### config.mk
export PLATFORM = asap7
export DESIGN_NAME = pipe_stage_elastic_flat
export DESIGN_NICKNAME = d
export VERILOG_FILES = /design/src/rtl/pipe_stage_elastic_if.sv /design/src/rtl/pipe_stage_elastic.sv /design/src/flat_wrapper.sv
export SDC_FILE = /design/constraint.sdc
export NUM_CORES = 1
export LEC_CHECK = 0
export ABC_AREA = 1
export BUFFER_PORTS_ARGS = -buffer_cell BUFx4_ASAP7_75t_R
export CAP_MARGIN = 20
export CORE_MARGIN = 1.2
export CORE_UTILIZATION = 57
export CORNER = TC
export CTS_CLUSTER_DIAMETER = 15
export DETAILED_ROUTE_END_ITERATION = 7
export GPL_ROUTABILITY_DRIVEN = 0
export HOLD_SLACK_MARGIN = 3.0
export MAX_ROUTING_LAYER = M5
export PLACE_DENSITY = 0.85
export SYNTH_ARGS = -nofsm -noshare
export SYNTH_HDL_FRONTEND = slang
export SYNTH_SLANG_ARGS = --single-unit
### constraint.sdc
# times in ps, capacitances in fF
create_clock -name clk -period 280 [get_ports clk]
set_input_delay 56 -clock clk [delete_from_list [all_inputs] [get_ports clk]]
set_output_delay 56 -clock clk [all_outputs]
set_load 2 [all_outputs]
### src/rtl/pipe_stage_elastic_if.sv
// pipe_stage_elastic_if: valid/ready handshake bundle around one elastic pipeline stage.
interface pipe_stage_elastic_if #(
    parameter int DATA_W = 80,
    parameter int CTRL_W = 9
);
    logic              in_valid;
    logic              in_ready;
    logic [DATA_W-1:0] in_data;
    logic [CTRL_W-1:0] in_ctrl;
    logic              out_valid;
    logic              out_ready;
    logic [DATA_W-1:0] out_data;
    logic [CTRL_W-1:0] out_ctrl;
    modport master (
        output in_valid, in_data, in_ctrl, out_ready,
        input  in_ready, out_valid, out_data, out_ctrl
    );
    modport slave (
        input  in_valid, in_data, in_ctrl, out_ready,
        output in_ready, out_valid, out_data, out_ctrl
    );
endinterface

### src/rtl/pipe_stage_elastic.sv
// pipe_stage_elastic: registered valid/ready stage with a skid entry, flush to bubble and a saturating stall counter.
module pipe_stage_elastic #(
    parameter int                 DATA_W      = 80,
    parameter int                 CTRL_W      = 9,
    parameter logic [CTRL_W-1:0]  CTRL_BUBBLE = {CTRL_W{1'b0}},
    parameter int                 STALL_CNT_W = 16
) (
    input  logic                   clk,
    input  logic                   rst,
    input  logic                   flush,
    pipe_stage_elastic_if.slave    bus,
    output logic [STALL_CNT_W-1:0] stall_cnt
);
    logic              out_valid;
    logic [DATA_W-1:0] out_data;
    logic [CTRL_W-1:0] out_ctrl;
    logic              skid_valid;
    logic [DATA_W-1:0] skid_data;
    logic [CTRL_W-1:0] skid_ctrl;
    logic              in_fire;
    logic              out_fire;

    assign in_fire       = bus.in_valid & ~skid_valid;
    assign out_fire      = out_valid & bus.out_ready;
    // in_ready comes straight off the skid flop, so out_ready never reaches it combinationally
    assign bus.in_ready  = ~skid_valid;
    assign bus.out_valid = out_valid;
    assign bus.out_data  = out_data;
    assign bus.out_ctrl  = out_ctrl;

    always_ff @(posedge clk) begin
        if (rst) begin
            out_valid  <= 1'b0;
            out_data   <= '0;
            out_ctrl   <= CTRL_BUBBLE;
            skid_valid <= 1'b0;
            skid_data  <= '0;
            skid_ctrl  <= CTRL_BUBBLE;
            stall_cnt  <= '0;
        end else begin
            if (out_valid && !bus.out_ready && stall_cnt != {STALL_CNT_W{1'b1}})
                stall_cnt <= stall_cnt + 1'b1;
            if (flush) begin
                out_valid  <= 1'b0;
                out_ctrl   <= CTRL_BUBBLE;
                skid_valid <= 1'b0;
                skid_ctrl  <= CTRL_BUBBLE;
            end else if (skid_valid) begin
                if (out_fire) begin
                    out_data   <= skid_data;
                    out_ctrl   <= skid_ctrl;
                    skid_valid <= 1'b0;
                end
            end else if (out_valid) begin
                if (in_fire && out_fire) begin
                    out_data <= bus.in_data;
                    out_ctrl <= bus.in_ctrl;
                end else if (in_fire) begin
                    skid_data  <= bus.in_data;
                    skid_ctrl  <= bus.in_ctrl;
                    skid_valid <= 1'b1;
                end else if (out_fire) begin
                    out_valid <= 1'b0;
                    out_ctrl  <= CTRL_BUBBLE;
                end
            end else if (in_fire) begin
                out_data  <= bus.in_data;
                out_ctrl  <= bus.in_ctrl;
                out_valid <= 1'b1;
            end
        end
    end
endmodule

### src/flat_wrapper.sv
// flat-port wrapper written by rule: the top's interface ports become plain ports
module pipe_stage_elastic_flat 
#(
    parameter int                 DATA_W      = 80,
    parameter int                 CTRL_W      = 9,
    parameter logic [CTRL_W-1:0]  CTRL_BUBBLE = {CTRL_W{1'b0}},
    parameter int                 STALL_CNT_W = 16
)
  (clk, rst, flush, stall_cnt, bus_in_valid, bus_in_data, bus_in_ctrl, bus_out_ready, bus_in_ready, bus_out_valid, bus_out_data, bus_out_ctrl);
  pipe_stage_elastic_if #(.DATA_W(DATA_W), .CTRL_W(CTRL_W)) bus_i ();
  input  logic clk;
  input  logic rst;
  input  logic flush;
  output logic [STALL_CNT_W-1:0] stall_cnt;
  input wire logic [$bits(bus_i.in_valid)-1:0] bus_in_valid;
  input wire logic [$bits(bus_i.in_data)-1:0] bus_in_data;
  input wire logic [$bits(bus_i.in_ctrl)-1:0] bus_in_ctrl;
  input wire logic [$bits(bus_i.out_ready)-1:0] bus_out_ready;
  output wire logic [$bits(bus_i.in_ready)-1:0] bus_in_ready;
  output wire logic [$bits(bus_i.out_valid)-1:0] bus_out_valid;
  output wire logic [$bits(bus_i.out_data)-1:0] bus_out_data;
  output wire logic [$bits(bus_i.out_ctrl)-1:0] bus_out_ctrl;
  assign bus_i.in_valid = bus_in_valid;
  assign bus_i.in_data = bus_in_data;
  assign bus_i.in_ctrl = bus_in_ctrl;
  assign bus_i.out_ready = bus_out_ready;
  assign bus_in_ready = bus_i.in_ready;
  assign bus_out_valid = bus_i.out_valid;
  assign bus_out_data = bus_i.out_data;
  assign bus_out_ctrl = bus_i.out_ctrl;
  pipe_stage_elastic #(.DATA_W(DATA_W), .CTRL_W(CTRL_W), .CTRL_BUBBLE(CTRL_BUBBLE), .STALL_CNT_W(STALL_CNT_W)) u_core (.clk(clk), .rst(rst), .flush(flush), .bus(bus_i), .stall_cnt(stall_cnt));
endmodule
==> impl_metrics.env, run 1 <==
export IMPL_ys_warn_count=1
export IMPL_ys_ff_latch=196
export IMPL_dr_wl_m4_um=228
export IMPL_cellLeakagePower_uw=0.177
export IMPL_fin_ws_ps=-59.6
export IMPL_cts_tree="done"
export IMPL_numPortBuffers=200
export IMPL_r2r_slack_ps=-60
export IMPL_syn_nets=1218
export IMPL_crit_buf_inv=1
export IMPL_grt_pass1_wl_um=4520
export IMPL_power_density_mw_per_mm2=10600
export IMPL_tightest_slew_ps=303
export IMPL_clk_pin_slew_ps=19
export IMPL_multi_input_area_um2=73.9
export IMPL_synth_area_per_cell_um2=0.129
export IMPL_wirelength_um=2760
export IMPL_violations="setup timing"
export IMPL_cp_depth=5
export IMPL_fin_crit_sh_pct=121
export IMPL_crit_family="flip-flops"
export IMPL_drt_initial_drc_count=214
export IMPL_hold_slack_ps=9.36
export IMPL_row_count=58
export IMPL_hpwlAfterDp_um=1950
export IMPL_syn_inst=1124
export IMPL_clk_path_buf_depth=2
export IMPL_final_common_cell="BUFx4"
export IMPL_final_nets=1499
export IMPL_crit_path_start="u_core.skid_valid$_SDFF_PP0_"
export IMPL_drt_pass1_iterations=4
export IMPL_end_kind="register"
export IMPL_r2r_cells=5
export IMPL_hold_class="input port to register"
export IMPL_grt_ovfl_total=0
export IMPL_critPathSlowestCell="DFFHQNx3"
export IMPL_coreArea_um2=249
export IMPL_ios=201
export IMPL_grt_max_degree=175
export IMPL_wl_m2_um=1080
export IMPL_endpoint="u_core.bus.out_data[11]$_SDFFE_PP0P_"
export IMPL_clockRootBuffer="BUFx4"
export IMPL_drc=0
export IMPL_nFillCells=1175
export IMPL_reg2reg_to="u_core.bus.out_data[11]$_SDFFE_PP0P_"
export IMPL_finClkSkew_ps=8.25
export IMPL_drive_gt1_share_pct=43.5
export IMPL_critPathKind="register to register"
export IMPL_initial_core_util_pct=58.2
export IMPL_grt_pass1_vias=9657
export IMPL_yosysTopAreaCell="DFFHQNx1"
export IMPL_numCtsBuffers=17
export IMPL_critical_path_max_stage_delay_ps=81
export IMPL_ys_types=26
export IMPL_route_m3_wl_um=1330
export IMPL_drv_cap=0
export IMPL_fp_dieW_um=18.3
export IMPL_setup_violations=51
export IMPL_synth_seq_area_share_pct=39.5
export IMPL_crit_required_ps=359
export IMPL_syn_cell_area_um2=145
export IMPL_cts_sinks=196
export IMPL_hold_viol=0
export IMPL_area_growth_pct=25.4
export IMPL_dp_slack_ps=1.58
export IMPL_grt_usage_pct=12.9
export IMPL_insertedDiodeCount=0
export IMPL_htreeDepth=4
export IMPL_start_kind="register"
export IMPL_num_vias=10066
export IMPL_ir_drop_mv=5.20
export IMPL_drv_slew=0
export IMPL_layout_common_cells="BUFx4 (200), DFFHQNx1 (194), NOR2x1 (168)"
export IMPL_ff_latch_area_um2=57.2
export IMPL_status="complete, but fails checks"
export IMPL_slew_headroom_pct=5.44
export IMPL_fin_crit_ps=340
export IMPL_crit_path_max_fanout=174
export IMPL_worstReg2RegStart="u_core.skid_valid$_SDFF_PP0_"
export IMPL_yosys_top_cells_area="DFFHQNx1 (40%), NOR2x1 (10%), AOI21x1 (7.8%), OA21x2 (7.6%), OAI21x1 (7.6%)"
export IMPL_synth_top_area_share_pct=39.5
export IMPL_wl_per_cell_um=1.80
export IMPL_clk_latency_ps=89
export IMPL_die_y_um=18.3
export IMPL_routed_via_density=6.56
export IMPL_antenna_left=0
export IMPL_cp_cell_sequence="BUFx24 -> NOR2x1 -> AO21x1 -> OAI21x1 -> NOR2x2"
export IMPL_max_freq_mhz=2940
export IMPL_cp_arrival_ps=419
export IMPL_rsz0062_at_grt="yes"
export IMPL_dieArea_um2=336
-- metal layers --
metal,part of all wire (%),global-route usage (%)
M2,39,23.4
M3,48,19.3
M4,8.3,2.82
M5,4.1,2.81
M6,0,-
M7,0,-
-- worst min path at each step --
stage	startpoint	end	slack, ps	cells past startpoint
final	bus_in_ctrl[0]	u_core.skid_ctrl[0]$_SDFFE_PP0P_	9	2
after global routing	bus_in_ctrl[0]	u_core.skid_ctrl[0]$_SDFFE_PP0P_	5	2
after CTS	rst	u_core.stall_cnt[8]$_SDFFE_PP0P_	3	2
after detailed placement	u_core.skid_ctrl[7]$_SDFFE_PP0P_	u_core.skid_ctrl[7]$_SDFFE_PP0P_	67	2
after global placement	u_core.skid_ctrl[1]$_SDFFE_PP0P_	u_core.skid_ctrl[1]$_SDFFE_PP0P_	68	2
after floorplan	u_core.skid_ctrl[1]$_SDFFE_PP0P_	u_core.skid_ctrl[1]$_SDFFE_PP0P_	66	2
-- registers in the layout, summed over array words and instances (netlist names) --
name                  count
u_core.bus.out_data      80
u_core.skid_valid         1
u_core.bus.out_ctrl       9
u_core.skid_data         80
u_core.stall_cnt         16
u_core.bus.out_valid      1
u_core.skid_ctrl          9
-- timing repair --
action | CTS | global route
setup endpoints to repair | 4 | 93
endpoints found under the hold margin | 80 | 10
gates cloned | 0 | 1
setup buffers | 0 | 10
gates resized for setup | 5 | 13
pin swaps | 0 | 3
hold buffers | 80 | 7
-- metrics by stage --
step	instance area, um^2	total power [uW]	setup TNS, ps	std cells	utilization [%]
5_1_grt	181	1970	-272	1534	72.9
3_5_place_dp	166	1260	0	1404	66.9
3_3_place_gp	166	1250	0	1404	66.9
4_1_cts	179	1920	0	1516	72.0
2_1_floorplan	145	1150	0	1124	-
6_report	181	1920	-1638	1534	72.9
-- worst reg2reg max path: stages, from the launching register on --
cell,delay (ps)
DFFHQNx3,81
BUFx24,48
NOR2x1,138
AO21x1,33
OAI21x1,21
NOR2x2,11
-- kinds of logic (layout without fill, tap and decap cells) --
kind of cell    Yosys count  after routing  share of synthesized area (%)
xor+xnor                  4              4                          0.444
buf+inv                 204            498                           9.57
flops                   196            196                           39.5
compound gates          402            402                           29.5
simple gates            318            318                           21.0
-- cell usage after synthesis --
cell type	count
AND2x2	70
AND2x4	21
AND3x1	10
AO21x1	95
AOI211x1	1
AOI21x1	97
BUFx12f	11
BUFx2	61
BUFx3	8
BUFx4	2
BUFx6f	2
DFFHQNx1	196
INVx1	117
INVx2	2
INVx3	1
NAND2x1	23
NAND2x2	1
NAND3x1	1
NOR2x1	168
NOR2x2	21
OA211x2	7
OA21x2	108
OAI21x1	94
OR2x2	1
OR3x1	2
XOR2x2	4
-- power breakdown --
part | total (uW) | switching, uW | internal (uW)
combinational | 359 | 162 | 197
clock | 668 | 350 | 317
sequential | 892 | 21.8 | 871
total | 1920 | 534 | 1390
-- layout make-up --
cell class                      count  share of cell area, %
Timing Repair Buffer              346                   19.3
Clock inverter                     12                   1.46
Clock buffer                       20                   2.12
Multi-Input combinational cell    724                   40.7
Inverter                          120                   2.95
Sequential cell                   196                   31.5
Tap cell                          116                   1.87
No activity file was read; power rests on OpenSTA's default activity.
==> run 2, diff against run 1 <==
- BUFFER_PORTS_ARGS: -buffer_cell BUFx4_ASAP7_75t_R -> default
- CORE_UTILIZATION: 57 -> 60
- DONT_BUFFER_PORTS: default -> 1
- PLACE_DENSITY: 0.85 -> 0.81
- SLEW_MARGIN: default -> 20
==> run 2 against run 1 <==
Net effect: the run ends with hold timing, setup timing unresolved; sequential cell count unchanged; sequential power about the same; design area down 5.6%; via count up 0.31%; final cell count down 6.3%; combinational power down 15%; critical path depth up 2; largest power group unchanged.
==> impl_metrics.env, run 2 (same netlist as run 1, synthesis figures left out) <==
export IMPL_final_nets=1406
export IMPL_grt_max_degree=169
export IMPL_power_switching_uw=531
export IMPL_critical_path_max_stage_delay_ps=78
export IMPL_hold_viol=17
export IMPL_die_y_um=17.9
export IMPL_top_regs="u_core.bus.out_data x80, u_core.skid_data x80, u_core.stall_cnt x16"
export IMPL_insertedDiodeCount=0
export IMPL_fp_dieW_um=17.9
export IMPL_drv_slew=0
export IMPL_drt_pass1_iterations=3
export IMPL_coreArea_um2=234
export IMPL_fin_crit_sh_pct=103
export IMPL_clk_latency_ps=86
export IMPL_crit_required_ps=351
export IMPL_max_freq_mhz=3470
export IMPL_seqPwrFrac_pct=48.1
export IMPL_crit_family="buffers and inverters"
export IMPL_switching_share_pct=28.6
export IMPL_dr_wl_m4_um=284
export IMPL_numPortBuffers=0
export IMPL_p_int_uw=1330
export IMPL_clk_pin_slew_ps=19
export IMPL_ios=201
export IMPL_place_area_um2=144
export IMPL_critPathKind="register to register"
export IMPL_crit_path_max_fanout=44
export IMPL_num_vias=10097
export IMPL_status="complete, but fails checks"
export IMPL_hpwlAfterDp_um=1820
export IMPL_dp_slack_ps=-0.695
export IMPL_setup_violations=55
export IMPL_slew_headroom_pct=34.7
export IMPL_violations="hold timing, setup timing"
export IMPL_critPathSlowestCell="DFFHQNx3"
export IMPL_drt_initial_drc_count=79
export IMPL_hold_class="input port to register"
export IMPL_multi_input_area_um2=73.8
export IMPL_row_count=56
export IMPL_pwr_share_comb_pct=16.5
export IMPL_r2r_slack_ps=-8
export IMPL_final_design_area_no_fill_um2=171
export IMPL_grt_usage_pct=13.4
export IMPL_drv_cap=0
export IMPL_nFillCells=1047
export IMPL_cts_tree="done"
export IMPL_top_layer_used="M5"
export IMPL_initial_core_util_pct=61.9
export IMPL_drive_gt1_share_pct=39.8
export IMPL_grt_pass1_wl_um=4440
export IMPL_post_place_cells=1194
export IMPL_ir_drop_mv=5.69
export IMPL_drc=0
export IMPL_end_kind="register"
export IMPL_crit_buf_inv=3
export IMPL_wl_per_cell_um=2.07
export IMPL_grt_ovfl_total=0
export IMPL_area_growth_pct=18.4
export IMPL_clk_path_buf_depth=2
export IMPL_wl_m2_um=1130
export IMPL_routed_via_density=7.03
export IMPL_rsz0062_at_grt="yes"
export IMPL_hold_slack_ps=-8.24
export IMPL_fin_ws_ps=-8.44
export IMPL_cp_arrival_ps=360
export IMPL_post_layout_nonfiller_instances=1437
export IMPL_cpMostUsedCell="BUFx24"
export IMPL_cellLeakagePower_uw=0.165
export IMPL_wirelength_um=2970
export IMPL_cts_sinks=196
export IMPL_finClkSkew_ps=6.42
export IMPL_ff_latch_area_um2=57.2
export IMPL_htreeDepth=4
export IMPL_power_density_mw_per_mm2=10900
export IMPL_start_kind="register"
export IMPL_cp_cell_sequence="BUFx6f -> BUFx24 -> BUFx24 -> NOR2x1 -> AO21x1 -> OAI21x1 -> NOR2x2"
export IMPL_clockRootBuffer="BUFx4"
export IMPL_dieArea_um2=321
export IMPL_final_common_cell="DFFHQNx1"
export IMPL_grt_pass1_vias=9369
export IMPL_p_clk_share_pct=35.4
export IMPL_fin_crit_ps=288
export IMPL_tightest_slew_ps=209
export IMPL_layout_common_cells="DFFHQNx1 (195), BUFx2 (182), NOR2x1 (165)"
export IMPL_numCtsBuffers=17
export IMPL_route_m3_wl_um=1460
export IMPL_antenna_left=0
==> run 2: cell types whose count changed in the layout (fill, tap and decap cells not counted), moves of 3 or more <==
cell     before  now
BUFx16f       1    6
BUFx6f       21   16
BUFx12f       5   15
BUFx3        30   23
BUFx4       200    2
NOR2x2       21   24
NOR2x1      168  165
BUFx2        88  182
AND2x2       66   70
BUFx4f        0    5
AND2x4       25   21
==> run 2: final timing paths <==
| path | endpoint | start | cells past startpoint |
|---|---|---|---|
| setup / recovery | u_core.bus.out_data[74]$_SDFFE_PP0P_ | u_core.skid_valid$_SDFF_PP0_ | 7 |
| hold / removal | u_core.skid_data[5]$_SDFFE_PP0P_ | rst | 2 |
| setup reg to reg | u_core.bus.out_data[74]$_SDFFE_PP0P_ | u_core.skid_valid$_SDFF_PP0_ | 7 |
| hold reg to reg | u_core.skid_ctrl[1]$_SDFFE_PP0P_ | u_core.skid_ctrl[1]$_SDFFE_PP0P_ | 2 |
==> run 2: cell type report <==
class,instances,share of cell area [%]
clock inverter,13,1.27
multi-input combinational,724,43.1
timing repair buffer,253,15.0
sequential,196,33.4
tap,112,1.91
inverter,120,3.13
clock buffer,19,2.13
==> run 2: routing by layer <==
layer	GRT usage (%)	vias to the layer above
M1	-	3978
M7	-	-
M4	3.46	122
M5	3.08	0
M2	22.8	5406
M3	20.8	591
M6	-	0
==> run 2: per-stage QoR <==
step | TNS [ps] | utilization, % | power (uW) | hold slack (ps)
after global routing | -606 | 73.3 | 1900 | -10.0
final | -170 | 73.3 | 1860 | -8.24
after CTS | -0.239 | 70.0 | 1840 | -22.9
after detailed placement | -0.695 | 61.8 | 1150 | 63.8
after floorplan | 0 | - | 1150 | 65.9
after global placement | 0 | 61.8 | 1150 | 67.0
==> run 2: worst reg2reg max path: cells and delay by family (launching register included) <==
family,cells,stage delay (ps)
buffers and inverters,3,124
flip-flops,1,78
AND/OR/NAND/NOR,2,37
AO/OA/AOI/OAI,2,35
==> run 2: power by group through the flow <==
stage	Clock, uW	Sequential (uW)	Combinational (uW)
final	658	894	306
after global routing	684	895	319
after CTS	663	894	287
after detailed placement	0	925	230
after global placement	0	925	228
after floorplan	0	921	233
==> run 2: timing repair <==
action	4_1_cts	5_1_grt
setup buffers	0	15
endpoints found under the hold margin	192	20
pin swaps	1	7
cloned	0	16
hold buffers	179	3
setup endpoints to repair	15	112
==> run 3, diff against run 2 <==
- CORE_UTILIZATION: 60 -> 57
- clock period: 280 -> 240 ps (I/O delays scaled with it)
==> run 3 against run 2 <==
Net effect: the run still ends with hold timing, setup timing unresolved; design area is 3.2% higher; sequential share of layout area shrank 1.0 points; via count grew 3.2%; core utilization decreased by 2.3 points; die area rose by 4.6%; register-to-register slack worse by 28 ps; highest routed layer unchanged; count of clock-buffer cells in the layout is 2 higher; critical endpoint is now u_core.skid_data[6]$_SDFFE_PP0P_; routed wire length increased by 3.3%.
==> impl_metrics.env, run 3 (same netlist as run 1, synthesis figures left out) <==
export IMPL_drv_cap=0
export IMPL_clk_pin_slew_ps=20
export IMPL_wirelength_um=3070
export IMPL_drv_slew=0
export IMPL_grt_pass1_vias=10186
export IMPL_cts_sinks=196
export IMPL_tightest_slew_ps=151
export IMPL_antenna_left=0
export IMPL_fin_ws_ps=-36.8
export IMPL_dp_slack_ps=-31.0
export IMPL_critical_path_max_stage_delay_ps=81
export IMPL_die_y_um=18.3
export IMPL_final_nets=1493
export IMPL_cts_tree="done"
export IMPL_numCtsBuffers=17
export IMPL_area_growth_pct=22.1
export IMPL_crit_path_start="u_core.skid_valid$_SDFF_PP0_"
export IMPL_p_total_uw=2230
export IMPL_wl_per_cell_um=2.01
export IMPL_layout_common_cells="BUFx2 (250), DFFHQNx1 (195), NOR2x1 (167)"
export IMPL_drive_gt1_share_pct=43.8
export IMPL_hpwlAfterDp_um=1910
export IMPL_fin_crit_sh_pct=115
export IMPL_critPathKind="register to register"
export IMPL_drt_initial_drc_count=142
export IMPL_slew_headroom_pct=52.7
export IMPL_fin_crit_ps=277
export IMPL_top_regs="u_core.bus.out_data x80, u_core.skid_data x80, u_core.stall_cnt x16"
export IMPL_ir_drop_mv=8.90
export IMPL_final_common_cell="BUFx2"
export IMPL_grt_ovfl_total=0
export IMPL_setup_violations=179
export IMPL_clockRootBuffer="BUFx4"
export IMPL_crit_buf_inv=3
export IMPL_drc=0
export IMPL_initial_core_util_pct=58.2
export IMPL_post_layout_nonfiller_instances=1527
export IMPL_status="complete, but fails checks"
export IMPL_finClkSkew_ps=6.82
export IMPL_power_density_mw_per_mm2=12600
export IMPL_dieArea_um2=336
export IMPL_hold_buffers=249
export IMPL_clk_latency_ps=86
export IMPL_crit_family="flip-flops"
export IMPL_cp_arrival_ps=355
export IMPL_crit_path_max_fanout=21
export IMPL_critPathSlowestCell="DFFHQNx3"
export IMPL_hold_slack_ps=-29.5
export IMPL_rsz0062_at_grt="yes"
export IMPL_clk_path_buf_depth=2
export IMPL_hold_viol=47
export IMPL_violations="hold timing, setup timing"
export IMPL_insertedDiodeCount=0
export IMPL_max_freq_mhz=3610
export IMPL_worstReg2RegStart="u_core.skid_valid$_SDFF_PP0_"
export IMPL_crit_required_ps=318
export IMPL_hold_class="input port to register"
export IMPL_start_kind="register"
export IMPL_cellLeakagePower_uw=0.167
export IMPL_drt_pass1_iterations=4
export IMPL_row_count=58
export IMPL_cp_cell_sequence="BUFx3 -> AND2x2 -> AND2x4 -> NAND2x2 -> BUFx6f -> BUFx12f -> AOI21x1 -> OA21x2"
export IMPL_grt_pass1_wl_um=4990
export IMPL_grt_max_degree=95
export IMPL_numPortBuffers=0
export IMPL_post_place_cells=1227
export IMPL_fp_dieW_um=18.3
export IMPL_coreArea_um2=249
export IMPL_htreeDepth=4
export IMPL_hold_start="rst"
export IMPL_num_vias=10417
export IMPL_routed_via_density=6.82
export IMPL_ios=201
export IMPL_end_kind="register"
export IMPL_grt_usage_pct=14.3
-- run 3: changes by cell type in the layout (fill, tap and decap cells not counted), moves of 7 or more --
cell	previous run	this run
BUFx12f	15	8
BUFx2	182	250
BUFx3	23	43
BUFx6f	16	33
INVx1	116	109
-- run 3: layer usage --
metal  up-vias  wire (um)  track usage, %
M7           -          0               -
M6           0          0               -
M5           0        107            2.90
M4         118        306            3.88
M3         623       1560            23.2
M2        5525       1100            23.6
M1        4151          -               -
-- run 3: worst paths after layout --
kind                                                         end  slack (ps)  cells after the start
worst min-delay path            u_core.stall_cnt[8]$_SDFFE_PP0P_         -29                      1
worst min register to register  u_core.skid_ctrl[1]$_SDFFE_PP0P_          69                      2
worst max-delay path            u_core.skid_data[6]$_SDFFE_PP0P_         -37                      8
worst max register to register  u_core.skid_data[6]$_SDFFE_PP0P_         -37                      8
-- run 3: final cells by class --
class	instances	area, um^2
clock buffer	21	4.43
fill	1041	72.0
sequential	196	57.2
inverter	120	5.53
timing repair buffer	340	30.2
clock inverter	10	1.81
tap	116	3.38
multi-input combinational	724	74.1
-- run 3: per-stage QoR --
stage	hold WS [ps]	setup TNS [ps]	utilization, %	cell area, um^2
3_3_place_gp	59.0	-3876	59.4	148
4_1_cts	-33.8	-4163	70.6	175
3_5_place_dp	59.1	-4303	59.4	148
2_1_floorplan	58.8	-2291	-	147
5_1_grt	-37.7	-6047	71.0	177
6_report	-29.5	-4750	71.0	177
-- run 3: repair_timing --
| action | CTS | global route |
|---|---|---|
| pin swaps | 0 | 4 |
| setup endpoints to repair | 185 | 201 |
| setup buffers | 11 | 1 |
| hold endpoints to repair | 191 | 89 |
| gates resized for setup | 42 | 22 |
| cloned | 6 | 2 |
-- run 3: power breakdown --
| part | total, uW | switching [uW] | internal, uW |
|---|---|---|---|
| logic | 374 | 180 | 194 |
| clock network | 815 | 397 | 417 |
| registers | 1040 | 26.1 | 1020 |
